===== config.mk =====
export PLATFORM = asap7
export DESIGN_NAME = coll_instr_gen
export DESIGN_NICKNAME = d
export VERILOG_FILES = /design/src/rtl/coll_instr_gen.sv
export SDC_FILE = /design/constraint.sdc
export NUM_CORES = 1
export LEC_CHECK = 0
export ABC_AREA = 1
export BUFFER_PORTS_ARGS = -buffer_cell BUFx3_ASAP7_75t_R
export CAP_MARGIN = 15
export CORE_MARGIN = 3
export CORE_UTILIZATION = 55
export CORNER = BC
export CTS_CLUSTER_DIAMETER = 40
export DETAILED_ROUTE_END_ITERATION = 12
export PLACE_DENSITY = 0.78
export SLEW_MARGIN = 5
export SYNTH_ARGS = -nofsm -noshare
export SYNTH_HDL_FRONTEND = slang
export SYNTH_SLANG_ARGS = --single-unit
export TNS_END_PERCENT = 30

===== constraint.sdc =====
# times in ps, capacitances in fF
create_clock -name clk -period 660 [get_ports clk]
set_input_delay 66 -clock clk [delete_from_list [all_inputs] [get_ports clk]]
set_output_delay 66 -clock clk [all_outputs]
set_load 1 [all_outputs]

===== src/rtl/coll_instr_gen.sv =====
// Collective-instruction generator: turns one collective request flit into a
// sequence of routed flits using runtime-writable communicator and rank tables.
module coll_instr_gen #(
    parameter int                FLIT_W       = 82,
    parameter int                CHILD_W      = 3,
    parameter int                NUM_PROCS    = 8,
    parameter int                RANK_W       = 9,
    parameter int                COMM_ENTRIES = 4,
    parameter int                MAX_FANOUT   = 4,
    parameter logic [RANK_W-1:0] MY_COORD     = '0,
    parameter int                COMM_W       = 26 + MAX_FANOUT*RANK_W
) (
    input  logic                            clk,
    input  logic                            rst,
    input  logic [FLIT_W-1:0]               in_flit,
    input  logic                            in_valid,
    output logic                            in_ready,
    output logic [FLIT_W+CHILD_W-1:0]       out_flit,
    output logic                            out_valid,
    input  logic                            out_ready,
    input  logic                            cfg_comm_we,
    input  logic [$clog2(COMM_ENTRIES)-1:0] cfg_comm_addr,
    input  logic [COMM_W-1:0]               cfg_comm_data,
    input  logic                            cfg_rank_we,
    input  logic [$clog2(NUM_PROCS)-1:0]    cfg_rank_addr,
    input  logic [RANK_W-1:0]               cfg_rank_data,
    output logic                            err
);
    localparam int CA_W   = $clog2(COMM_ENTRIES);
    localparam int RA_W   = $clog2(NUM_PROCS);
    localparam int LG_LSB = MAX_FANOUT*RANK_W;
    localparam int NC_LSB = LG_LSB + 4;
    localparam int PR_LSB = NC_LSB + 3;
    localparam int LR_LSB = PR_LSB + RANK_W;
    localparam int V_BIT  = LR_LSB + RANK_W;

    localparam logic [1:0] S_IDLE   = 2'd0;
    localparam logic [1:0] S_LOOKUP = 2'd1;
    localparam logic [1:0] S_EMIT   = 2'd2;

    // Handshake: a transfer happens on a rising edge where valid and ready are
    // both high; once out_valid rises, out_flit is held until that transfer.
    logic [1:0]        state;
    logic [COMM_W-1:0] comm_table [COMM_ENTRIES];
    logic [RANK_W-1:0] rank_table [NUM_PROCS];
    logic [53:0]       req_q;
    logic [COMM_W-1:0] ent_q;
    logic [3:0]        count_q;
    logic [3:0]        step_q;
    logic              err_q;

    logic [7:0]        lk_ctx;
    logic [COMM_W-1:0] lk_ent;
    logic [3:0]        lk_count;
    logic              lk_bad;

    assign lk_ctx = req_q[53:46];
    assign lk_ent = comm_table[lk_ctx[CA_W-1:0]];

    always_comb begin
        lk_count = 4'd0;
        case (req_q[37:36])
            2'b00:   lk_count = 4'd1;
            2'b01:   lk_count = {1'b0, lk_ent[NC_LSB +: 3]};
            2'b10:   lk_count = lk_ent[LG_LSB +: 4];
            default: lk_count = 4'd1;
        endcase
    end

    assign lk_bad = (32'(lk_ctx) >= 32'(COMM_ENTRIES)) || !lk_ent[V_BIT] || (lk_count == 4'd0);

    logic [RANK_W-1:0] e_local;
    logic [RANK_W-1:0] e_parent;
    logic [2:0]        e_nch;
    logic [3:0]        e_lg;
    logic [RANK_W-1:0] lg_mask;
    logic [RANK_W-1:0] bc_rank;
    logic [RANK_W-1:0] target;
    logic [RANK_W-1:0] dst_coord;
    logic [7:0]        out_tag;

    assign e_local  = ent_q[LR_LSB +: RANK_W];
    assign e_parent = ent_q[PR_LSB +: RANK_W];
    assign e_nch    = ent_q[NC_LSB +: 3];
    assign e_lg     = ent_q[LG_LSB +: 4];
    assign lg_mask  = (32'(e_lg) >= RANK_W) ? '1 : ((RANK_W'(1) << e_lg) - RANK_W'(1));

    always_comb begin
        bc_rank = '0;
        for (int i = 0; i < MAX_FANOUT; i++) begin
            if (step_q == 4'(i)) bc_rank = ent_q[i*RANK_W +: RANK_W];
        end
    end

    always_comb begin
        target = '0;
        case (req_q[37:36])
            2'b00:   target = e_parent;
            2'b01:   target = bc_rank;
            2'b10:   target = (e_local ^ (RANK_W'(1) << step_q)) & lg_mask;
            default: target = (e_local + RANK_W'(1)) & lg_mask;
        endcase
    end

    // The uptree root reports to itself rather than through the rank table.
    assign dst_coord = ((req_q[37:36] == 2'b00) && (e_local == e_parent)) ?
                       MY_COORD : rank_table[target[RA_W-1:0]];
    assign out_tag   = (req_q[37:36] == 2'b10) ? {4'd0, step_q} : req_q[45:38];

    always_comb begin
        out_flit = '0;
        if (state == S_EMIT) begin
            out_flit[53:0]                       = {req_q[53:46], out_tag, req_q[37:0]};
            out_flit[62:54]                      = e_local;
            out_flit[71:63]                      = MY_COORD;
            out_flit[80:72]                      = dst_coord;
            out_flit[81]                         = 1'b1;
            out_flit[FLIT_W+CHILD_W-1:FLIT_W]    = CHILD_W'(e_nch);
        end
    end

    assign in_ready  = (state == S_IDLE) && !rst;
    assign out_valid = (state == S_EMIT);
    assign err       = err_q;

    logic unused_bits;
    assign unused_bits = ^{in_flit[80:54], ent_q[V_BIT], target[RANK_W-1:RA_W]};

    always_ff @(posedge clk) begin
        if (rst) begin
            state   <= S_IDLE;
            req_q   <= '0;
            ent_q   <= '0;
            count_q <= '0;
            step_q  <= '0;
            err_q   <= 1'b0;
            for (int i = 0; i < COMM_ENTRIES; i++) comm_table[i] <= '0;
            for (int i = 0; i < NUM_PROCS; i++) rank_table[i] <= '0;
        end else begin
            err_q <= 1'b0;
            if (cfg_comm_we) comm_table[cfg_comm_addr] <= cfg_comm_data;
            if (cfg_rank_we) rank_table[cfg_rank_addr] <= cfg_rank_data;
            case (state)
                S_IDLE: begin
                    if (in_valid && in_flit[81]) begin
                        req_q <= in_flit[53:0];
                        state <= S_LOOKUP;
                    end
                end
                S_LOOKUP: begin
                    ent_q   <= lk_ent;
                    count_q <= lk_count;
                    step_q  <= '0;
                    if (lk_bad) begin
                        err_q <= 1'b1;
                        state <= S_IDLE;
                    end else begin
                        state <= S_EMIT;
                    end
                end
                S_EMIT: begin
                    if (out_ready) begin
                        step_q <= step_q + 4'd1;
                        if (step_q == count_q - 4'd1) state <= S_IDLE;
                    end
                end
                default: state <= S_IDLE;
            endcase
        end
    end
endmodule


Word-level counts from Yosys, hierarchy flattened

Memories as Yosys holds them, arrays and structs flattened. A register that Yosys moved wholly into a read port is not among the register bits.
Index checks and enable logic that the tools add are counted.

Input port bits: 164
Memories kept: 2
Word-level logic and storage cells: 84
Register bits after elaboration: 126
Output and inout bits: 88
RAM bits: 320

Bitwise gates (word level): 4
Order comparisons: 2
Shift operators: 2
Add/sub/neg operators: 4
Equality and inequality tests: 12
Reduce and logical (&&, ||, !) cells: 18
Multiplexer cells: 34

Memory list:

| name       | words | bits a word | rd ports | clocked after Yosys merged registers in | wr ports | RTL line | text |
|---|---|---|---|---|---|---|---|
| comm_table | 4     | 62          | 1        | 1                                       | 4        | 44       | `logic [COMM_W-1:0] comm_table [COMM_ENTRIES];` |
| rank_table | 8     | 9           | 1        | 0                                       | 8        | 45       | `logic [RANK_W-1:0] rank_table [NUM_PROCS];` |

Operators by type and width:

| cell                  | count |
|---|---|
| $mux W85              | 1 |
| $mux W62              | 1 |
| $reduce_or A62 Y1     | 1 |
| $mux W3               | 6 |
| $mux W9               | 2 |
| $pmux W4 S2           | 2 |
| $mux W2               | 7 |
| $mux W1               | 11 |
| $eq A9 B9 Y1          | 1 |
| $pmux W3 S3           | 1 |
| $reduce_or A9 Y1      | 1 |
| $eq A4 B2 Y1 const B  | 2 |
| $ge A8 B3 Y1 const B  | 1 |
| $logic_not A4 Y1      | 2 |
| $mux W8               | 1 |
| $shl A1 B4 Y3 const A | 2 |
| $and A3 B3 Y3         | 2 |
| $ne A2 B1 Y1 const B  | 3 |
| $pmux W2 S3           | 1 |
| $add A4 B1 Y4 const B | 1 |
| $eq A2 B1 Y1 const B  | 2 |
| $eq A2 B2 Y1 const B  | 2 |
| $eq A4 B1 Y1 const B  | 1 |
| $eq A4 B4 Y1          | 1 |
| other kinds (15)      | 21 |

Logic depth before layout (Yosys ltp)

Gate-level depths: netlist (run 1).
An unclocked memory read counts as a cell.

Depth in word-level cells: 9
Gate-level depth with buffers: 14
Depth with buffers taken out: 11

Least setup slack after synthesis (run 1)

No wires, ideal clock.

Path type: register -> output
Start point: register step_q[3]
End point: output out_flit[78]
Data arrival time: 220.1 ps
Buffers on the path: 2
Cell stages (with the launch flop): 13
Setup slack: 373.9 ps
Required time: 594.0 ps
Cell sequence: DFFHQNx1 > NAND2x2 > NOR2x2 > NAND2x1 > NAND2x1 > OAI21x1 > BUFx12f > INVx11 > BUFx12f > OAI21x1 > AOI21x1 > OAI21x1 > AOI21x1

Word-level cells in the longest chain between the ends: 9
Elaborated cells on any way between the ends: 15
Those cells by class: 3 x eq/ne; 1 x shift; 7 x mux; 2 x bitwise; 1 x reduce/logical; 1 x memory

RTL lines:

| element                | RTL line | text |
|---|---|---|
| start, declared        | 49       | `logic [3:0] step_q;` |
| start signal, assigned | 163      | `step_q <= step_q + 4'd1;` |
| $logic_not A4 Y1       | 91       | `if (step_q == 4'(i)) bc_rank = ent_q[i*RANK_W +: RANK_W];` |
| $mux W3 (4 in series)  | 91       |  |
| $pmux W3 S3 (*)        | 97       | `case (req_q[37:36])` |
| $mem_v2 Z8 W9 (*)      | --       |  |
| $mux W9 (*)            | 106      | `assign dst_coord = ((req_q[37:36] == 2'b00) && (e_local == e_parent)) ?` |
| $mux W85 (*)           | 112      | `if (state == S_EMIT) begin` |
| end, declared          | 18       | `output logic [FLIT_W+CHILD_W-1:0] out_flit,` |

Mark *: on every way between the ends. The rest lies on a longest branch, timed or not.

Final worst setup path (run 1)

Start point: register req_q[37]
End point: output out_flit[77]

Word-level cells in the longest chain between the ends: 5
Elaborated cells on any way between the ends: 8
Those cells by class: 2 x eq/ne; 3 x mux; 2 x reduce/logical; 1 x memory

RTL lines:

| element                                    | RTL line | text |
|---|---|---|
| start, declared                            | 46       | `logic [53:0] req_q;` |
| start signal, assigned                     | 146      | `req_q <= in_flit[53:0];` |
| $eq A2 B2 Y1, or another cell as far along | 97       |  |
| $pmux W3 S3                                | 97       |  |
| $mem_v2 Z8 W9                              | --       |  |
| $mux W9 (*)                                | 106      |  |
| $mux W85 (*)                               | 112      |  |

Marks and branches as above.

==> results.yml, run 1 <==
route:
  drc: 0
  drt-initial-drc-count: 361
  wirelength_um: 5320
  num_vias: 16201
  post_drt_wl_per_cell_um: 2.53
  antenna_left: 0
  avgViaCountPerCell: 7.71
  dr.pass1.iters: 7
cells_and_area:
  diodes: 0
  syn_to_final_growth_pct: 9.53
  final_area_um2: 250
  final_util: 0.617
  final_cells: 2101
  drive_above_1_share: 0.220
  nNetsFinal: 2092
timing:
  setup_viol: 0
  rsz0062_at_grt: "false"
  relSlewSlack: 0.379
  tns_ps: 0
  timing.final.ws_setup_ps: 191
  hold_viol_final: 0
  slew_viol_final: 0
  period_share: 0.710
  period_minus_slack_ps: 469
  whs_ps: 4.42
  tightest_slew_ps: 199
  skew_ps: 5.23
  fmaxAchievable_ghz: 2.13
cts:
  clockRootBuffer: "BUFx4"
  cts.path.max_buffers: 3
  clk_pin_slew_ps: 12
  cts_buffers: 39
  h-tree-depth: 2
  post-cts-setup-buffers: 0
  clk_latency_ps: 76
  cts_num_sinks: 328
  cts_tree: "done"
yosys:
  synth_area_um2: 228
  synth-compound-area-share: 0.293
  yosys.area_share.simple: 0.153
  synthDistinctLibCells: 34
  synth_seq_cells: 328
  synth_area_leaders: "DFFHQNx1, AO22x1, INVx1"
  synth_async_sr_flop_share: 0
  synth_fa_ha_area_frac: 0
  synth_ff_type: "DFFHQNx1"
  synth_comb_area_leader: "compound AO/OA/AOI/OAI gates"
  syn_area_per_cell_um2: 0.127
  synth_most_common_cell: "INVx1"
  synthCells: 1793
  synthXorXnorAreaFrac: 0.00562
  synthTopCellsByCount: "INVx1, DFFHQNx1, AO22x1"
  yosysWarnings: 1
  netlist.area_leader.share: 0.419
  yosysTopAreaCell: "DFFHQNx1"
  ys_seq_area_frac: 0.419
power:
  p_per_area_mw_per_mm2: 6340
  power_mw: 1.59
  leakage_nw: 156
  ir_worst_vdd_uv: 1960
floorplanning:
  core_area_um2: 406
  ios: 252
  dieArea_um2: 696
  fp.dieW_um: 26.4
  rows: 74
  initial_core_util: 0.563
  die_y_um: 26.4
grt:
  grt_max_degree: 65
  grt_usage: 0.0882
  grt_overflow: 0
  grt_pass1_wl_um: 8010
  grt_pass1_vias: 14403
placement:
  dpl.hpwl_um: 3580
  dpl_cell_area_um2: 240
  place_ws_ps: 279
  io_buffer_count: 191
  place.gp.congestion: 0.557
  dp.cells: 2017
worst_setup_path:
  path_class: "reg2out"
  cp_max_fo: 36
  required_ps: 594
  cp.arrival_ps: 403
  cp-end-kind: "output pin"
  start_kind: "flop"
worst_hold_path:
  min_path_type: "in2reg"
outcome:
  outcome: "finished clean"
flow_run:
  cap_violations: 0
==> worst max-delay path, cell delays in order (launching register included) <==
cell      delay, ps
DFFHQNx1         62
INVx1            20
NOR2x1           35
OAI21x1          38
BUFx3            55
NAND3x1          38
AOI21x1          11
OAI21x1          16
AOI21x1           9
BUFx3            17
==> cells by family after synthesis <==
group / count (synthesis)
other: 1
buffers and inverters: 544
xor gates and xnor gates: 8
DFF: 328
AOI/OAI and AO/OA: 561
and+or+nand+nor: 351
==> layout by cell type (no fill, tap or decap), drive strengths merged, types with 6 or more instances in the layout <==
cell type and count:
AND2 10, AND3 86, AO21 31, AO22 195, AO32 107, AOI21 53, BUF 287, DFFHQN 328
INV 409, NAND2 167, NAND3 40, NOR2 35, NOR3 6, OA21 45, OA211 56, OAI21 69
TIELO 9, XOR2 8
==> sequential cells by signal, summed over array words and instances, names as in the netlist, named ones only <==
name,cells
comm_table,152
rank_table,72
req_q,54
ent_q,37
count_q,4
step_q,4
state,2
err,1
==> area by class of cell <==
type | instances | area [µm²]
clock buffer | 62 | 8.84
multi-input combinational | 920 | 103
inverter | 405 | 18.0
tap | 148 | 4.32
sequential | 328 | 95.6
clock inverter | 4 | 0.292
fill | 2102 | 156
tie | 9 | 0.394
timing repair buffer | 225 | 19.7
==> metal layers <==
metal	GRT usage	wire, µm	vias up
M1	-	-	6297
M2	0.212	2060	8681
M3	0.159	2330	1071
M4	0.0350	726	150
M5	0.0262	213	2
M6	0	0	0
M7	0	0	-
==> final timing paths <==
path / endpoint / slack [ps] / start / depth (start not counted)
min reg2reg: comm_table[1][40] / 43 / comm_table[1][40] / 2
max reg2reg: ent_q[47] / 324 / flop / 6
max: out_flit[77] / 191 / req_q[37] / 9
min: comm_table[3][61] / 4 / cfg_comm_data[61] / 2
==> what timing repair did <==
item	in CTS	in global routing
hold buffers	0	18
resized for setup	0	0
endpoints found under the setup margin	0	0
endpoints found under the hold margin	0	19
==> power by group <==
group | switching, mW | internal, mW | total (mW)
Sequential | 0.0134 | 0.789 | 0.802
Combinational | 0.104 | 0.0807 | 0.184
Clock | 0.270 | 0.330 | 0.600
Power figures use the tool's default switching activity.
==> run 2, diff against run 1 <==
Settings changed: CORE_UTILIZATION 55 to 53, PLACE_DENSITY 0.78 to 0.79.
Clock period 660 ps to 420 ps, I/O delays scaled along.
==> run 2 against run 1 <==
Effect of this change: sequential share of layout area decreased by 1.5 points; die area increased by 2.9%; non-clock buffer count increased by 132; flip-flop and latch count unchanged; combinational power increased by 73%; clock skew increased by 1.5 ps; critical endpoint is now out_flit[73]; sequential power increased by 57%; worst setup slack got worse by 180 ps.
==> results.yml, run 2 (synthesized netlist as in run 1, its figures left out) <==
route:
  num_vias: 16911
  wirelength_um: 5430
  post_drt_wl_per_cell_um: 2.43
  drt-initial-drc-count: 397
  dr.pass1.iters: 4
  drc: 0
  avgViaCountPerCell: 7.55
  antenna_left: 0
cts:
  clockRootBuffer: "BUFx4"
  cts_buffers: 39
  h-tree-depth: 2
  cts_num_sinks: 328
  cts.path.max_buffers: 3
  clk_latency_ps: 76
  clk_pin_slew_ps: 12
  cts_tree: "done"
placement:
  place_ws_ps: 87.6
  dp.cells: 2021
  io_buffer_count: 191
  place.gp.congestion: 0.548
  dpl.hpwl_um: 3610
timing:
  rsz0062_at_grt: "true"
  fmaxAchievable_ghz: 2.44
  setup_viol: 0
  skew_ps: 6.75
  relSlewSlack: 0.272
  timing.final.ws_setup_ps: 9.52
  tightest_slew_ps: 233
  whs_ps: 4.16
  period_minus_slack_ps: 410
  slew_viol_final: 0
  hold_viol_final: 0
  period_share: 0.977
power:
  ir_worst_vdd_uv: 3400
  p_sw_frac: 0.241
  leakage_nw: 162
  power_frac_comb: 0.125
  pwr-share-seq: 0.495
  p_switching_mw: 0.614
  clkPwrFrac: 0.381
  p_per_area_mw_per_mm2: 9790
  p_int_mw: 1.93
outcome:
  outcome: "finished clean"
grt:
  grt_pass1_vias: 15240
  grt_usage: 0.0881
  grt_pass1_wl_um: 8170
  grt_overflow: 0
  grt_max_degree: 75
floorplanning:
  core_area_um2: 419
  fp.dieW_um: 26.8
  ios: 252
  die_y_um: 26.8
  rows: 75
  initial_core_util: 0.545
  dieArea_um2: 716
cells_and_area:
  reg.largest.list: "comm_table x152, rank_table x72, req_q x54"
  final_cells: 2239
  nNetsFinal: 2224
  mostFrequentLayoutCells: "INVx1, DFFHQNx1, BUFx3"
  fillers: 2039
  syn_to_final_growth_pct: 14.1
  seq_area_um2: 95.7
  diodes: 0
  regMostFlops: "comm_table"
  final_common_cell: "INVx1"
  final_util: 0.622
  multi_input_area_um2: 103
  drive_above_1_share: 0.272
  largest_reg_flops: 152
worst_setup_path:
  crit_chain: "INVx2, NOR2x2, OAI21x1, XOR2x2, AOI21x1, BUFx6f, NAND3x1, AOI21x1, OAI21x1, AOI21x1, BUFx3"
  cp.arrival_ps: 368
  cp-end-kind: "output pin"
  cp_max_fo: 36
  max_stage_delay_ps: 52
  slowest_stage: "DFFHQNx2"
  required_ps: 378
  crit_family: "compound AO/OA/AOI/OAI gates"
  critPathBufInv: 3
  path_class: "reg2out"
  crit_top_cell: "AOI21x1"
  start_kind: "flop"
flow_run:
  cap_violations: 0
worst_hold_path:
  min_path_type: "in2reg"
==> run 2: timing repair <==
action,CTS,global route
setup buffers,0,1
setup endpoints to repair,0,9
gates resized for setup,0,5
hold buffers,147,0
endpoints found under the hold margin,278,0
==> run 2: stage by stage <==
stage / cell area [µm²] / setup TNS (ps) / total power [mW]
after floorplan: 229 / 0 / 1.52
after global placement: 240 / 0 / 1.57
after detailed placement: 240 / 0 / 1.58
after CTS: 260 / 0 / 2.55
after global routing: 260 / -1.15 / 2.61
final: 260 / 0 / 2.55
==> run 2: final timing paths <==
path	endpoint	start	depth (start not counted)	slack [ps]
max reg2reg	ent_q[46]	flop	5	146
min	flop	in_flit[46]	4	4
max	out_flit[73]	req_q[36]	11	10
min reg2reg	comm_table[0][9]	comm_table[0][9]	2	43
==> run 2: area by class of cell <==
cell class	count	area share
sequential	328	0.367
multi-input combinational	920	0.395
clock buffer	69	0.0366
tie	9	0.00151
clock inverter	1	0.000280
tap	150	0.0168
timing repair buffer	357	0.113
inverter	405	0.0691
==> run 2: power groups by stage <==
| stage | Clock, mW | Combinational, mW | Sequential [mW] |
|---|---|---|---|
| finish | 0.971 | 0.318 | 1.26 |
| global placement | 0 | 0.278 | 1.30 |
| detailed placement | 0 | 0.280 | 1.30 |
| global route | 1.01 | 0.332 | 1.26 |
| floorplan | 0 | 0.223 | 1.29 |
| CTS | 0.973 | 0.314 | 1.26 |
==> run 2: worst min-delay path, delay by kind of cell <==
family,cells,cell delay [ps]
AOI/OAI and AO/OA,1,25
buffers and inverters,2,15
and+or+nand+nor,1,5
==> run 2: layer usage <==
layer  routed length, µm  global-route usage  vias up
M1                     -                   -     6565
M2                  2010               0.205     9023
M3                  2430               0.169     1172
M4                   765              0.0320      151
M5                   222              0.0238        0
M6                     0                   0        0
M7                     0                   0        -
==> run 3, diff against run 2 <==
Settings changed: BUFFER_PORTS_ARGS -buffer_cell BUFx3_ASAP7_75t_R to -buffer_cell BUFx4_ASAP7_75t_R.
==> run 3 against run 2 <==
Effect of this change: routed wire length hardly changed; critical path type unchanged; flip-flop and latch count stayed put; power is 0.52% lower; register-to-register slack worse by 11 ps; largest cell class unchanged; worst setup slack better by 1.9 ps; highest routed layer is now M6.
==> results.yml, run 3 (synthesized netlist as in run 1, its figures left out) <==
worst_hold_path:
  hold_start: "cfg_comm_data[54]"
  whs_path_depth: 3
  holdPathEnd: "comm_table[3][54]"
  min_path_type: "in2reg"
power:
  clkPwrFrac: 0.378
  power_mw: 2.54
  p_int_mw: 1.92
  pwr-share-seq: 0.497
  ir_worst_vdd_uv: 3630
  p_switching_mw: 0.613
  p_per_area_mw_per_mm2: 9710
  power_frac_comb: 0.125
  p_sw_frac: 0.242
  leakage_nw: 163
placement:
  dpl_cell_area_um2: 243
  place.gp.congestion: 0.554
  io_buffer_count: 191
  place_ws_ps: 81.3
  dp.cells: 2019
  dpl.hpwl_um: 3630
cells_and_area:
  nNetsFinal: 2195
  diodes: 0
  regMostFlops: "comm_table"
  final_common_cell: "INVx1"
  mostFrequentLayoutCells: "INVx1, DFFHQNx1, BUFx4"
  final_util: 0.623
  syn_to_final_growth_pct: 14.4
  final_area_um2: 261
  final_cells: 2209
  largest_reg_flops: 152
  reg.largest.list: "comm_table x152, rank_table x72, req_q x54"
  drive_above_1_share: 0.262
worst_setup_path:
  crit_top_cell: "OAI21x1"
  crit_chain: "NAND2x2, OAI21x1, XOR2x2, OAI21x1, BUFx4, OAI21x1, AOI21x1, OAI21x1, AOI21x1, BUFx4"
  critPathBufInv: 2
  timing.rr.start: "state[0]"
  crit_family: "compound AO/OA/AOI/OAI gates"
  cp.arrival_ps: 367
  start_kind: "flop"
  rrSetupSlack_ps: 135
  max_stage_delay_ps: 59
  reg2reg_depth: 4
  path_class: "reg2out"
  cp-end-kind: "output pin"
  required_ps: 378
  cp_max_fo: 36
  slowest_stage: "DFFHQNx2"
  worst_r2r_endpoint: "req_q[26]"
timing:
  slew_viol_final: 0
  hold_viol_final: 0
  whs_ps: 3.18
  timing.final.ws_setup_ps: 11.5
  fmaxAchievable_ghz: 2.45
  period_minus_slack_ps: 409
  relSlewSlack: 0.410
  tns_ps: 0
  tightest_slew_ps: 189
  setup_viol: 0
  rsz0062_at_grt: "false"
  skew_ps: 5.96
  period_share: 0.973
grt:
  grt_pass1_vias: 14734
  grt_usage: 0.0873
  grt_max_degree: 110
  grt_overflow: 0
  grt_pass1_wl_um: 8110
route:
  drt-initial-drc-count: 392
  dr.pass1.iters: 4
  num_vias: 16805
  avgViaCountPerCell: 7.61
  drc: 0
  wirelength_um: 5440
  post_drt_wl_per_cell_um: 2.46
  antenna_left: 0
floorplanning:
  ios: 252
  core_area_um2: 419
  initial_core_util: 0.545
  fp.dieW_um: 26.8
  dieArea_um2: 716
  die_y_um: 26.8
  rows: 75
flow_run:
  cap_violations: 0
cts:
  cts_buffers: 39
  h-tree-depth: 2
  cts_tree: "done"
  clk_latency_ps: 75
  cts.path.max_buffers: 3
  cts_num_sinks: 328
  clockRootBuffer: "BUFx4"
  clk_pin_slew_ps: 11
outcome:
  outcome: "finished clean"
## run 3: layout make-up
| class | instances | area [µm²] |
|---|---|---|
| multi-input cells | 920 | 103 |
| repair buffers | 328 | 30.2 |
| inverters | 405 | 18.0 |
| well taps | 150 | 4.37 |
| flip-flops and latches | 328 | 95.7 |
| clock inverters | 2 | 0.146 |
| tie cells | 9 | 0.394 |
| clock buffers | 67 | 9.32 |
| fillers | 2156 | 158 |
## run 3: worst max-delay path by stage
stage / cells after the start / from / to / slack (ps)
2_1_floorplan: 12 / step_q[3] / out_flit[78] / 158
3_3_place_gp: 11 / req_q[36] / out_flit[74] / 83
3_5_place_dp: 11 / req_q[36] / out_flit[74] / 81
4_1_cts: 9 / req_q[37] / out_flit[74] / 1
5_1_grt: 11 / req_q[36] / out_flit[73] / 2
6_report: 10 / step_q[0] / out_flit[73] / 11
## run 3: metal layers
layer	routed length, µm	share of wire	vias up	GRT usage
M6	3	0.00055	0	0
M2	2030	0.37	9071	0.204
M7	0	0	-	0
M3	2460	0.45	1083	0.166
M4	756	0.14	143	0.0345
M1	-	-	6506	-
M5	179	0.033	2	0.0200
## run 3: tightest hold or removal path: cells and delay by family
kind | cells | cell delay (ps)
buffers and inverters | 2 | 30
AO/OA/AOI/OAI | 1 | 14
## run 3: repair_timing
action,in CTS,in global routing
pin swaps,0,2
endpoints found under the hold margin,224,24
resized for setup,1,4
setup buffers,0,13
hold buffers,97,11
endpoints found under the setup margin,1,9
## run 3: power by group through the flow
stage	Sequential, mW	Clock (mW)	Combinational [mW]
2_1_floorplan	1.29	0	0.223
3_3_place_gp	1.30	0	0.283
3_5_place_dp	1.30	0	0.286
4_1_cts	1.26	0.964	0.308
5_1_grt	1.26	1.00	0.329
6_report	1.26	0.960	0.316
